## src/rtl/fht_unloader.sv

```systemverilog
// Streams the finished FHT result out of the four data banks in natural index order.
// A 2-entry output buffer absorbs the one-cycle RAM read latency under back-pressure.
module fht_unloader #(
    parameter int unsigned A_BIT = 8,
    parameter int unsigned D_BIT = 16
) (
    input  logic               iCLK,
    input  logic               iRESET,
    input  logic               iUNLOAD,
    input  logic               iFHT_RDY,
    output logic               oBUSY,
    output logic               oRD_EN,
    output logic [A_BIT-1:0]   oADDR_RD,
    input  logic [D_BIT-1:0]   iDATA_0,
    input  logic [D_BIT-1:0]   iDATA_1,
    input  logic [D_BIT-1:0]   iDATA_2,
    input  logic [D_BIT-1:0]   iDATA_3,
    output logic [D_BIT-1:0]   oDATA,
    output logic               oVALID,
    input  logic               iREADY,
    output logic               oLAST,
    output logic [A_BIT+1:0]   oINDEX
);

    localparam int unsigned IW = A_BIT + 2;
    localparam logic [IW-1:0] LastIdx = '1;

    typedef enum logic [1:0] {StIdle, StRun, StDrain} state_e;

    state_e              state_q;
    logic   [IW-1:0]     cnt_q;
    logic                busy_q;
    logic                pend_q;
    logic   [IW-1:0]     pend_idx_q;

    logic   [D_BIT-1:0]  data_q [2];
    logic   [IW-1:0]     idx_q  [2];
    logic                last_q [2];
    logic                rd_ptr_q;
    logic                wr_ptr_q;
    logic   [1:0]        occ_q;

    logic                push;
    logic                pop;
    logic                issue;
    logic   [2:0]        load;
    logic   [D_BIT-1:0]  rd_data;
    logic                head_last;

    assign push      = pend_q;
    assign oVALID    = (occ_q != 2'd0);
    assign pop       = oVALID && iREADY;
    assign head_last = last_q[rd_ptr_q];

    // Occupancy after this edge's pop plus the read returning now; a new read
    // may only be issued if a slot will be free when it lands.
    assign load  = {1'b0, occ_q} + {2'b00, pend_q} - {2'b00, pop};
    assign issue = (state_q == StRun) && (load < 3'd2);

    // Left combinational: gating on this cycle's pop is what keeps the stream bubble-free.
    assign oRD_EN   = issue;
    assign oADDR_RD = cnt_q[IW-1:2];
    assign oBUSY    = busy_q;

    assign oDATA  = data_q[rd_ptr_q];
    assign oINDEX = idx_q[rd_ptr_q];
    assign oLAST  = head_last;

    // Bank select travels with the read so the right bank is captured a cycle later.
    always_comb begin
        rd_data = iDATA_0;
        unique case (pend_idx_q[1:0])
            2'd0: rd_data = iDATA_0;
            2'd1: rd_data = iDATA_1;
            2'd2: rd_data = iDATA_2;
            2'd3: rd_data = iDATA_3;
        endcase
    end

    always_ff @(posedge iCLK or negedge iRESET) begin
        if (!iRESET) begin
            state_q    <= StIdle;
            cnt_q      <= '0;
            busy_q     <= 1'b0;
            pend_q     <= 1'b0;
            pend_idx_q <= '0;
        end else begin
            pend_q <= issue;
            if (issue) begin
                pend_idx_q <= cnt_q;
            end
            case (state_q)
                StIdle: begin
                    if (iUNLOAD && iFHT_RDY) begin
                        state_q <= StRun;
                        cnt_q   <= '0;
                        busy_q  <= 1'b1;
                    end
                end
                StRun: begin
                    if (issue) begin
                        if (cnt_q == LastIdx) begin
                            state_q <= StDrain;
                        end else begin
                            cnt_q <= cnt_q + IW'(1);
                        end
                    end
                end
                StDrain: begin
                    if (pop && head_last) begin
                        state_q <= StIdle;
                        busy_q  <= 1'b0;
                    end
                end
                default: begin
                    state_q <= StIdle;
                    busy_q  <= 1'b0;
                end
            endcase
        end
    end

    always_ff @(posedge iCLK or negedge iRESET) begin
        if (!iRESET) begin
            for (int i = 0; i < 2; i++) begin
                data_q[i] <= '0;
                idx_q[i]  <= '0;
                last_q[i] <= 1'b0;
            end
            rd_ptr_q <= 1'b0;
            wr_ptr_q <= 1'b0;
            occ_q    <= 2'd0;
        end else begin
            if (push) begin
                data_q[wr_ptr_q] <= rd_data;
                idx_q[wr_ptr_q]  <= pend_idx_q;
                last_q[wr_ptr_q] <= (pend_idx_q == LastIdx);
                wr_ptr_q         <= ~wr_ptr_q;
            end
            if (pop) begin
                rd_ptr_q <= ~rd_ptr_q;
            end
            case ({push, pop})
                2'b10:   occ_q <= occ_q + 2'd1;
                2'b01:   occ_q <= occ_q - 2'd1;
                default: occ_q <= occ_q;
            endcase
        end
    end

`ifndef SYNTHESIS
    a_no_overflow: assert property (@(posedge iCLK) disable iff (!iRESET)
        (push && !pop) |-> (occ_q < 2'd2));
`endif

endmodule

```

## config.mk

```make
export PLATFORM = asap7
export DESIGN_NAME = fht_unloader
export DESIGN_NICKNAME = d
export VERILOG_FILES = /design/src/rtl/fht_unloader.sv
export SDC_FILE = /design/constraint.sdc
export NUM_CORES = 1
export LEC_CHECK = 0
export BUFFER_PORTS_ARGS = -buffer_cell BUFx2_ASAP7_75t_R
export CAP_MARGIN = 25
export CORE_MARGIN = 1.5
export CORE_UTILIZATION = 40
export CORNER = BC
export CTS_CLUSTER_DIAMETER = 10
export CTS_CLUSTER_SIZE = 28
export DETAILED_ROUTE_END_ITERATION = 8
export HOLD_SLACK_MARGIN = 3.0
export SLEW_MARGIN = 20
export SYNTH_ARGS = -nofsm -noshare
export SYNTH_HDL_FRONTEND = slang
export SYNTH_SLANG_ARGS = --single-unit
```

## constraint.sdc

```tcl
# times in ps, capacitances in fF
create_clock -name iCLK -period 240 [get_ports iCLK]
set_input_delay 36 -clock iCLK [delete_from_list [all_inputs] [get_ports iCLK]]
set_output_delay 36 -clock iCLK [all_outputs]
set_load 1 [all_outputs]
```

* Yosys cells after proc, flatten, opt, wreduce, memory -nomap -nowiden
Index checks and enable logic that the tools add are counted.
Storage, ports and cells: input bits 69, logic and storage cells 87, bits in latches 0, ROM bits 0, bits in registers 82, output and inout bits 38, memories 0, RAM bits 0
Operators by class: reductions and logical operators 13, divide/modulo/power cells 0, $add $sub $neg 5, multiply operators 0, bitwise logic cells 5, shifts and indexed selects 0, multiplexer cells 32, equality and inequality tests 14, magnitude comparators 4
Operator list (number):
- 2-to-1 mux 10 bit | 7
- 2-to-1 mux 16 bit | 4
- case mux 16 bit (4 select lines) | 1
- bitwise mux 32 bit | 1
- bitwise mux 20 bit | 1
- == test 10 bit (second input constant) | 2
- case mux 10 bit (2 select lines) | 1
- demux 16 bit (select 1 bit) | 1
- adder 10 x 1 -> 10 bit (second input constant) | 1
- demux 10 bit (select 1 bit) | 1
- == test 2 bit (second input constant) | 4
- 2-to-1 mux 2 bit | 4
- != test 2 bit (second input constant) | 4
- AND reduction 4 bit | 2
- == test 2 x 1 -> 1 bit (second input constant) | 3
- 2-to-1 mux 1 bit | 6
- case mux 2 bit (3 select lines) | 1
- nonzero test 2 bit | 3
- logical AND 1 bit | 5
- >= comparator 2 bit (second input constant) | 2
- zero test 2 bit | 2
- NOT 1 -> 2 bit | 2
- case mux 2 bit (2 select lines) | 1
- adder 2 x 1 -> 3 bit | 1
- 11 further kinds | 13

* Logic depth before layout (Yosys ltp)
Gate-level depths: netlist of run 1.
depth in word-level cells 7, depth in mapped cells 7, gate-level depth less buffers 6

* Worst setup path after synthesis of run 1
OpenSTA, ideal clock, no wires.
path kind register -> register, start reg cnt_q[1], end reg cnt_q[5], buffers on the path 0, library setup time 15.3 ps, stages on the path, launching flop included 6, period minus slack after synthesis 215.9 ps, arrival 200.6 ps, path slack 24.1 ps, data required time 224.7 ps, path through DFFASRHQNx1 OR3x1 OR4x1 OR4x2 OA211x2 OAI21x1
Between the ends: cells in the longest elaborated chain, start to end 4, elaborated cells between the ends (all ways) 7, classes of those cells 1 x add/sub; 2 x eq/ne; 3 x mux; 1 x reduce/logical
Ends and longest elaborated chain:
- from (decl) | line 31 | logic [IW-1:0] cnt_q;
- from (signal assigned) | line 105 | cnt_q <= cnt_q + IW'(1);
- adder 10 x 1 -> 10 bit | line 105
- 2-to-1 mux 10 bit | line 102 | if (cnt_q == LastIdx) begin
- 2-to-1 mux 10 bit | line 101 | if (issue) begin
- case mux 10 bit (2 select lines) | line 92 | case (state_q)
Parallel ways exist; a longest one is shown, timed or not. The select of a mux whose other input is x is not followed. A chain may end at the register's enable or synchronous reset.

* Worst setup path after layout of run 1
start reg state_q[0], end out oRD_EN
Between the ends: cells in the longest elaborated chain, start to end 2
Ends and longest elaborated chain:
- from (decl) | line 30 | state_e state_q;
- from (signal assigned) | line 82 | state_q <= StIdle;
- from (signal assigned) | line 95 | state_q <= StRun;
- from (signal assigned) | line 103 | state_q <= StDrain;
- == test 2 x 1 -> 1 bit | line 58 | assign issue = (state_q == StRun) && (load < 3'd2);
- logical AND 1 bit | line 58
- to (decl) | line 12 | output logic oRD_EN,
Every way passes these cells.

==> impl_metrics.py, run 1 <==
metrics = {
    "critical_path": {
        "cp.buffers_inverters": 3,
        "cp_cell_sequence": "INVx1 -> NAND2x1 -> AO21x1 -> INVx1 -> BUFx2",
        "rr_worst_depth": 5,
        "r2r_slack_ps": 14,
        "end_kind": "primary output",
        "r2r-end": "cnt_q[8]",
        "path_class": "register to primary output",
        "r2r_start": "cnt_q[2]",
        "critPathLaunchType": "register",
        "required_ps": 204,
        "arrival_ps": 194,
        "slowest_delay_ps": 45,
        "path_max_fanout": 5,
        "crit_slowest_cell": "DFFASRHQNx1",
        "cpLargestDelayFamily": "buffers and inverters",
        "path_common_cell": "INVx1",
    },
    "sta": {
        "fin_crit_sh": 0.9597,
        "min_period_ps": 230.3,
        "worst_slew_pin_slew_ps": 116.5,
        "rsz0062_at_grt": "no",
        "fmaxAchievable_mhz": 4342,
        "hold_violations": 0,
        "final.setup.tns_ps": 0,
        "maxSlewHeadroom": 0.6360,
        "skew_ps": 3.004,
        "setup_violations": 0,
        "finalMaxSlewViolations": 0,
    },
    "die": {
        "initial_utilization": 0.4104,
        "fp.dieW_um": 16.26,
        "core_area_sq_um": 171.5,
        "pin_count": 107,
        "num_rows": 48,
        "fp.dieArea_sq_um": 264.5,
        "die_h_um": 16.26,
    },
    "finish": {
        "fill_cells": 981,
        "multi_input_area_sq_um": 32.86,
        "layout.nets": 788,
        "syn2layout_area_growth_pct": 22.01,
        "drive_gt1_frac": 0.4116,
        "regArea_sq_um": 31.08,
        "antenna_cells": 0,
    },
    "clock_tree": {
        "cts_root_buffer": "BUFx4",
        "cts_tree": "built",
        "cts_buffers": 9,
        "cts.htree.levels": 3,
        "numClockSinks": 82,
        "clock_latency_ps": 49,
        "cts_resized": 0,
        "clk_pin_slew_worst_paths_ps": 19,
        "clockBufferDepth": 2,
    },
    "place": {
        "place.gp.congestion": 0.5387,
        "io_buffers": 106,
        "dp.final_hpwl_mm": 1.148,
    },
    "worst_hold_path": {
        "hold_depth": 3,
        "hold_path.startpoint": "iREADY",
        "hold_class": "input port to register",
        "min_to": "occ_q[1]",
    },
    "detailed_routing": {
        "viasPerCell": 6.160,
        "drcViolationCount": 0,
        "antenna_left": 0,
        "wirelength_mm": 1.512,
        "drtPass1Iterations": 3,
        "wl_per_cell_um": 1.844,
        "routed-via-count": 5051,
        "drtIter0Drc": 154,
    },
    "power_and_ir_drop": {
        "powerDensity_nw_per_um2": 39950,
        "p_leak_nw": 43.68,
        "ir_drop_mv": 7.326,
        "power_mw": 3.429,
    },
    "global_routing": {
        "grt_usage": 0.06989,
        "grt_pass1_vias": 4629,
        "grt_max_degree": 49,
        "grt_pass1_wl_mm": 2.367,
        "grt.overflow.total": 0,
    },
    "synth": {
        "ys_top_cells_by_area": "DFFASRHQNx1 (44%), OA21x2 (12%), NAND2x1 (10%)",
        "yosysSeqAreaShare": 0.4418,
        "yosysWarningCount": 1,
        "syn_area_sq_um": 70.36,
        "syn_inst": 536,
        "yosysTopAreaCellShare": 0.4418,
        "synth.largest_area_cell": "DFFASRHQNx1",
        "synth-seq-cells": 82,
        "ys_types": 27,
        "syn_avg_cell_area_sq_um": 0.1313,
    },
    "run": {
        "drv_cap": 0,
    },
    "outcome": {
        "status": "finished clean",
    },
}
## stage by stage
step	setup slack, ps	cells	hold WS [ps]	util	instance area [sq um]
6_report	9.674	820	9.220	0.5007	85.85
4_1_cts	3.046	817	4.670	0.4992	85.60
5_1_grt	0.2956	820	6.137	0.5007	85.85
2_1_floorplan	24.08	617	19.10	-	73.91
3_5_place_dp	19.22	797	40.98	0.4860	83.32
3_3_place_gp	21.87	797	40.65	0.4860	83.32
## registers in the layout (all words and copies together), names as in the netlist
signal and cells:
occ_q 2, cnt_q 10, data_q 32, idx_q 20, rd_ptr_q 1, pend_q 1, oBUSY 1, wr_ptr_q 1
last_q 2, state_q 2, pend_idx_q 10
## power by group
part / switching, mW / total, mW / internal [mW]
Combinational: 0.959 / 2.02 / 1.06
Clock: 0.191 / 0.367 / 0.176
Sequential: 0.178 / 1.04 / 0.863
## worst min-delay path, stage by stage
cell and delay, ps:
BUFx2 15, OAI21x1 9, AND3x1 11
## cell families after synthesis
group | after synthesis | share of synthesized area
AOI/OAI and AO/OA | 168 | 0.2493
xor gates and xnor gates | 4 | 0.009117
buffers and inverters | 118 | 0.09055
DFF | 82 | 0.4418
other | 1 | 0.0006216
and+or+nand+nor | 163 | 0.2087
## cells in the mapped netlist
master and count:
NAND2x1 84, DFFASRHQNx1 82, OA21x2 82, INVx1 77
BUFx2 40, AO21x1 38, AND2x2 37, OA211x2 18
AOI21x1 17, AND3x1 16, OR3x1 7, OR4x1 7
NOR2x1 4, OAI21x1 4, AO221x2 3, OAI22x1 3
OR2x2 3, AND4x1 2, AO32x1 2, XNOR2x2 2
XOR2x2 2, AOI22x1 1, BUFx3 1, NAND2x2 1
NAND3x2 1, OR4x2 1, TIEHIx1 1
## layer usage
metal	global-route usage	vias to the layer above	routed length, um	part of all wire
M1	-	2019	-	-
M2	0.1635	2667	606	0.40
M3	0.1229	283	659	0.44
M4	0.02712	82	142	0.094
M5	0.03204	0	104	0.069
M6	0	0	0	0
M7	0	-	0	0
## layout by cell type, fill, tap and decap left out, types with 2 or more instances in the layout
| cell type | count |
|---|---|
| BUFx2 | 107 |
| NAND2x1 | 84 |
| OA21x2 | 82 |
| DFFASRHQNx1 | 82 |
| TIEHIx1 | 82 |
| INVx1 | 77 |
| AO21x1 | 38 |
| AND2x2 | 37 |
| BUFx3 | 21 |
| OA211x2 | 18 |
| AOI21x1 | 17 |
| AND3x1 | 16 |
| BUFx4 | 9 |
| OR3x1 | 7 |
| OR4x1 | 7 |
| OAI21x1 | 4 |
| NOR2x1 | 4 |
| BUFx6f | 4 |
| OAI22x1 | 3 |
| AO221x2 | 3 |
| OR2x2 | 3 |
| AO32x1 | 2 |
| AND4x1 | 2 |
| XOR2x2 | 2 |
| XNOR2x2 | 2 |
| INVx5 | 2 |
| BUFx12 | 2 |
## cell type report
cell class,count,share of cell area
inverter,77,0.03923
tap,96,0.03261
multi-input combinational,335,0.3828
tie,82,0.04178
clock inverter,4,0.004246
timing repair buffer,132,0.1191
sequential,82,0.3621
clock buffer,12,0.01817
## how the worst max path moves through the flow
stage	from	end	slack [ps]	depth (start not counted)
after floorplan	cnt_q[1]	cnt_q[5]	24	5
after global placement	cnt_q[2]	cnt_q[5]	22	5
after detailed placement	cnt_q[2]	cnt_q[5]	19	5
after CTS	pend_q	oRD_EN	3	4
after global routing	state_q[0]	oRD_EN	0.3	5
final	state_q[0]	oRD_EN	10	5
## repair_timing
| action | CTS | global route |
|---|---|---|
| setup endpoints to repair | 1 | 1 |
| endpoints found under the hold margin | 0 | 2 |
| hold buffers | 0 | 1 |
| setup buffers | 4 | 2 |
No activity file was read; power rests on OpenSTA's default activity.
==> inputs of run 2 (changes only) <==
Settings changed: ABC_AREA from default to 1.
==> impl_metrics.py, run 2 <==
metrics = {
    "sta": {
        "min_period_ps": 223.6,
        "rsz0062_at_grt": "no",
        "fin_crit_sh": 0.9318,
        "skew_ps": 2.913,
        "hold_violations": 0,
        "final.setup.tns_ps": 0,
        "setup_violations": 0,
        "worst_slew_pin_slew_ps": 112.2,
        "maxSlewHeadroom": 0.6493,
        "finalMaxSlewViolations": 0,
        "hold_ws_ps": 8.824,
        "fmaxAchievable_mhz": 4471,
    },
    "synth": {
        "yosys.cell_count.top_type": "DFFASRHQNx1",
        "yosysTopAreaCellShare": 0.4489,
        "yosysWarningCount": 1,
        "yosysSeqAreaShare": 0.4489,
        "synth-seq-cells": 82,
        "synth_flop_cell": "DFFASRHQNx1",
        "async_flop_share": 1.000,
        "synth.largest_area_cell": "DFFASRHQNx1",
        "ys_types": 30,
        "syn_inst": 476,
        "syn_area_sq_um": 69.24,
        "ys_top_cells_by_area": "DFFASRHQNx1 (45%), AOI21x1 (11%), AND2x2 (8.5%)",
        "syn_avg_cell_area_sq_um": 0.1455,
        "synth_common_cells": "DFFASRHQNx1 (82), AND2x2 (67), AOI21x1 (65)",
    },
    "finish": {
        "syn2layout_area_growth_pct": 21.33,
        "final_cell_mix": "BUFx2 (110), DFFASRHQNx1 (82), TIEHIx1 (82), AND2x2 (67), AOI21x1 (65)",
        "drive_gt1_frac": 0.3414,
        "top_regs": "data_q (32), idx_q (20)",
        "layout.nets": 726,
        "largest_register_ffs": 32,
        "antenna_cells": 0,
        "largest-register": "data_q",
        "fill_cells": 910,
        "final_area_sq_um": 84.01,
        "final_common_cell": "BUFx2",
        "final_cells": 758,
    },
    "detailed_routing": {
        "wl_per_cell_um": 2.069,
        "drcViolationCount": 0,
        "routed-via-count": 4898,
        "drtIter0Drc": 54,
        "viasPerCell": 6.462,
        "wirelength_mm": 1.568,
        "antenna_left": 0,
        "drtPass1Iterations": 3,
    },
    "clock_tree": {
        "cts_tree": "built",
        "cts_buffers": 9,
        "cts.htree.levels": 3,
        "clockBufferDepth": 2,
        "clock_latency_ps": 48,
        "numClockSinks": 82,
        "clk_pin_slew_worst_paths_ps": 19,
        "cts_root_buffer": "BUFx4",
    },
    "die": {
        "fp.dieW_um": 16.16,
        "initial_utilization": 0.4071,
        "die_h_um": 16.16,
        "pin_count": 107,
        "core_area_sq_um": 170.1,
        "fp.dieArea_sq_um": 261.0,
        "num_rows": 48,
    },
    "power_and_ir_drop": {
        "p_leak_nw": 40.95,
        "powerDensity_nw_per_um2": 30690,
        "power_mw": 2.578,
        "ir_drop_mv": 6.734,
    },
    "run": {
        "drv_cap": 0,
    },
    "global_routing": {
        "grt_pass1_wl_mm": 2.491,
        "grt_usage": 0.07423,
        "grt_max_degree": 39,
        "grt_pass1_vias": 4639,
        "grt.overflow.total": 0,
    },
    "place": {
        "placed_cells": 738,
        "place.gp.congestion": 0.5531,
        "place_area_sq_um": 81.88,
        "io_buffers": 106,
        "dp.final_hpwl_mm": 1.165,
    },
    "critical_path": {
        "crit_slowest_cell": "DFFASRHQNx1",
        "rr_worst_depth": 10,
        "r2r-end": "pend_idx_q[9]",
        "cp.buffers_inverters": 4,
        "path_class": "register to primary output",
        "r2r_start": "state_q[1]",
        "path_max_fanout": 5,
        "critPathLaunchType": "register",
        "end_kind": "primary output",
        "slowest_delay_ps": 54,
        "arrival_ps": 188,
        "cp_cell_sequence": "INVx5 -> NOR2x2 -> INVx5 -> AOI21x1 -> INVx3 -> NOR2x2 -> BUFx2",
        "r2r_slack_ps": 31,
        "cpLargestDelayFamily": "flip-flops",
        "required_ps": 204,
    },
    "outcome": {
        "status": "finished clean",
    },
    "worst_hold_path": {
        "hold_class": "input port to async pin",
    },
}
[run 2: changes by cell type in the layout (fill, tap and decap cells not counted), moves of 6 or more]
cell	previous run	this run
AOI21x1	17	65
OA21x2	82	1
OR3x1	7	1
BUFx3	21	13
OAI21x1	4	29
AO22x1	0	30
INVx1	77	33
OA211x2	18	0
AND2x2	37	67
AND3x1	16	3
NOR2x1	4	58
NAND2x1	84	12
[run 2: worst max path at each step]
stage,start,end,slack [ps],depth (start not counted)
floorplan,state_q[1],cnt_q[0],43,9
global placement,state_q[1],pend_idx_q[2],36,9
detailed placement,state_q[1],pend_idx_q[9],33,9
CTS,state_q[1],oRD_EN,7,7
global route,state_q[1],oRD_EN,8,7
finish,state_q[1],oRD_EN,16,7
[run 2: final cells by class]
cell class                 count  area, sq um  area share
inverter                      40        1.983     0.02360
timing repair buffer         121        9.083      0.1081
clock buffer                  15        1.720     0.02048
sequential                    82        31.08      0.3700
clock inverter                 1      0.07290   0.0008678
tie                           82        3.587     0.04269
multi-input combinational    321        33.68      0.4009
tap                           96        2.799     0.03332
[run 2: what timing repair did]
item                                    4_1_cts  5_1_grt
hold endpoints to repair                     13        0
setup buffers                                 1        2
endpoints found under the setup margin        1        1
gates resized for setup                       0        0
hold buffers                                  1        0
[run 2: through the flow]
stage | util | setup WS [ps]
floorplan | - | 42.58
global placement | 0.4815 | 35.78
detailed placement | 0.4815 | 32.76
CTS | 0.4930 | 6.847
global route | 0.4940 | 7.870
finish | 0.4940 | 16.36
[run 2: per-layer routing]
metal  wire [um]  track usage  share of wire  up-vias
M1             -            -              -     1847
M2           630       0.1755           0.40     2738
M3           745       0.1436           0.48      272
M4           154      0.02515          0.098       41
M5            37      0.01832          0.024        0
M6             0            0              0        0
M7             0            0              0        -
[run 2: cell families after synthesis]
group | share of synthesized area
other | 0.0006317
DFF | 0.4489
and+or+nand+nor | 0.2057
xor gates and xnor gates | 0.01390
buffers and inverters | 0.06401
AOI/OAI and AO/OA | 0.2668
[run 2: power breakdown]
group          internal, mW  switching, mW
Sequential            0.675          0.133
Combinational         0.641          0.789
Clock                 0.172          0.169
Total                  1.49           1.09
==> inputs of run 3 (changes only) <==
Settings changed: ABC_CLOCK_PERIOD_IN_PS from default to 260.
Clock period 240 ps to 260 ps, I/O delays scaled along.
==> impl_metrics.py, run 3 (synthesis results as in run 2) <==
metrics = {
    "die": {
        "pin_count": 107,
        "initial_utilization": 0.4071,
        "fp.dieW_um": 16.16,
        "num_rows": 48,
        "core_area_sq_um": 170.1,
        "fp.dieArea_sq_um": 261.0,
        "die_h_um": 16.16,
    },
    "power_and_ir_drop": {
        "ir_drop_mv": 6.880,
        "powerDensity_nw_per_um2": 28500,
        "power_mw": 2.392,
        "p_leak_nw": 40.94,
    },
    "detailed_routing": {
        "viasPerCell": 6.435,
        "wl_m2_um": 634,
        "wl_per_cell_um": 2.095,
        "wirelength_mm": 1.584,
        "antenna_left": 0,
        "drtIter0Drc": 82,
        "wl_m3_um": 745,
        "routed-via-count": 4865,
        "drcViolationCount": 0,
        "wl_m4_um": 163,
        "drtPass1Iterations": 4,
    },
    "finish": {
        "regArea_sq_um": 31.08,
        "largest_register_ffs": 32,
        "multi_input_area_sq_um": 33.68,
        "final_cell_mix": "BUFx2 (108), DFFASRHQNx1 (82), TIEHIx1 (82), AND2x2 (67), AOI21x1 (65)",
        "antenna_cells": 0,
        "fill_cells": 906,
        "final_common_cell": "BUFx2",
        "largest-register": "data_q",
        "drive_gt1_frac": 0.3394,
        "syn2layout_area_growth_pct": 21.23,
        "top_regs": "data_q (32), idx_q (20)",
        "layout.nets": 724,
    },
    "place": {
        "io_buffers": 106,
        "dpl_worst_slack_ps": 40.97,
        "place.gp.congestion": 0.5543,
        "dp.final_hpwl_mm": 1.180,
    },
    "clock_tree": {
        "cts_root_buffer": "BUFx4",
        "cts_resized": 0,
        "clock_latency_ps": 48,
        "numClockSinks": 82,
        "cts_tree": "built",
        "clk_pin_slew_worst_paths_ps": 19,
        "cts_buffers": 9,
        "clockBufferDepth": 2,
        "cts.htree.levels": 3,
    },
    "critical_path": {
        "arrival_ps": 199,
        "path_max_fanout": 6,
        "critPathLaunchType": "register",
        "required_ps": 221,
        "rr_worst_depth": 9,
        "end_kind": "primary output",
        "path_class": "register to primary output",
    },
    "sta": {
        "fmaxAchievable_mhz": 4202,
        "final.setup.tns_ps": 0,
        "hold_violations": 0,
        "hold_ws_ps": 13.57,
        "fin_crit_sh": 0.9153,
        "setup_violations": 0,
        "skew_ps": 2.927,
        "worst_slew_pin_slew_ps": 111.4,
        "min_period_ps": 238.0,
        "rsz0062_at_grt": "no",
        "maxSlewHeadroom": 0.6518,
        "finalMaxSlewViolations": 0,
        "fin_ws_ps": 22.02,
    },
    "outcome": {
        "status": "finished clean",
    },
    "global_routing": {
        "grt_pass1_wl_mm": 2.538,
        "grt_max_degree": 39,
        "grt.overflow.total": 0,
        "grt_usage": 0.07552,
        "grt_pass1_vias": 4658,
    },
    "worst_hold_path": {
        "hold_class": "input port to register",
        "hold_depth": 3,
    },
    "run": {
        "drv_cap": 0,
    },
}
run 3: what timing repair did:
action | in CTS | in global routing
hold endpoints to repair | 16 | 2
hold buffers | 1 | 1
setup endpoints to repair | 1 | 1
setup buffers | 2 | 2
run 3: worst max-delay path, cell delays in order, from the launching register on:
cell         delay (ps)
DFFASRHQNx1          55
INVx5                13
NOR2x2               18
INVx5                12
AOI21x1              13
INVx3                10
NOR2x2                9
BUFx2                17
run 3: power by group:
part / switching [mW] / internal, mW / total, mW
combinational: 0.725 / 0.587 / 1.31
sequential: 0.123 / 0.623 / 0.745
clock: 0.169 / 0.166 / 0.335
total: 1.02 / 1.38 / 2.39
run 3: worst paths after layout:
check	from	end	slack, ps
min in group asynchronous	iRESET	data_q[1]	15
setup reg to reg	state_q[1]	pend_idx_q[0]	54
hold reg to reg	oBUSY	oBUSY	47
hold / removal	iDATA_1[13]	data_q[29]	14
max in group asynchronous	iRESET	idx_q[6]	164
setup / recovery	state_q[1]	oRD_EN	22
run 3: per-layer routing:
layer / up-vias / global-route usage / part of all wire
M1: 1843 / - / -
M2: 2723 / 0.1756 / 0.40
M3: 258 / 0.1453 / 0.47
M4: 41 / 0.02917 / 0.10
M5: 0 / 0.01909 / 0.025
M6: 0 / 0 / 0
M7: - / 0 / 0
run 3: cell type report:
type | count | share of cell area
clock buffers | 13 | 0.01998
inverters | 40 | 0.02362
well taps | 96 | 0.03335
flip-flops and latches | 82 | 0.3703
multi-input cells | 321 | 0.4013
clock inverters | 3 | 0.002779
tie cells | 82 | 0.04273
repair buffers | 119 | 0.1060
run 3: stage by stage:
stage / cells / cell area (sq um) / util
global route: 756 / 83.94 / 0.4936
detailed placement: 734 / 81.53 / 0.4794
floorplan: 557 / 72.78 / -
CTS: 753 / 83.69 / 0.4921
global placement: 734 / 81.53 / 0.4794
finish: 756 / 83.94 / 0.4936
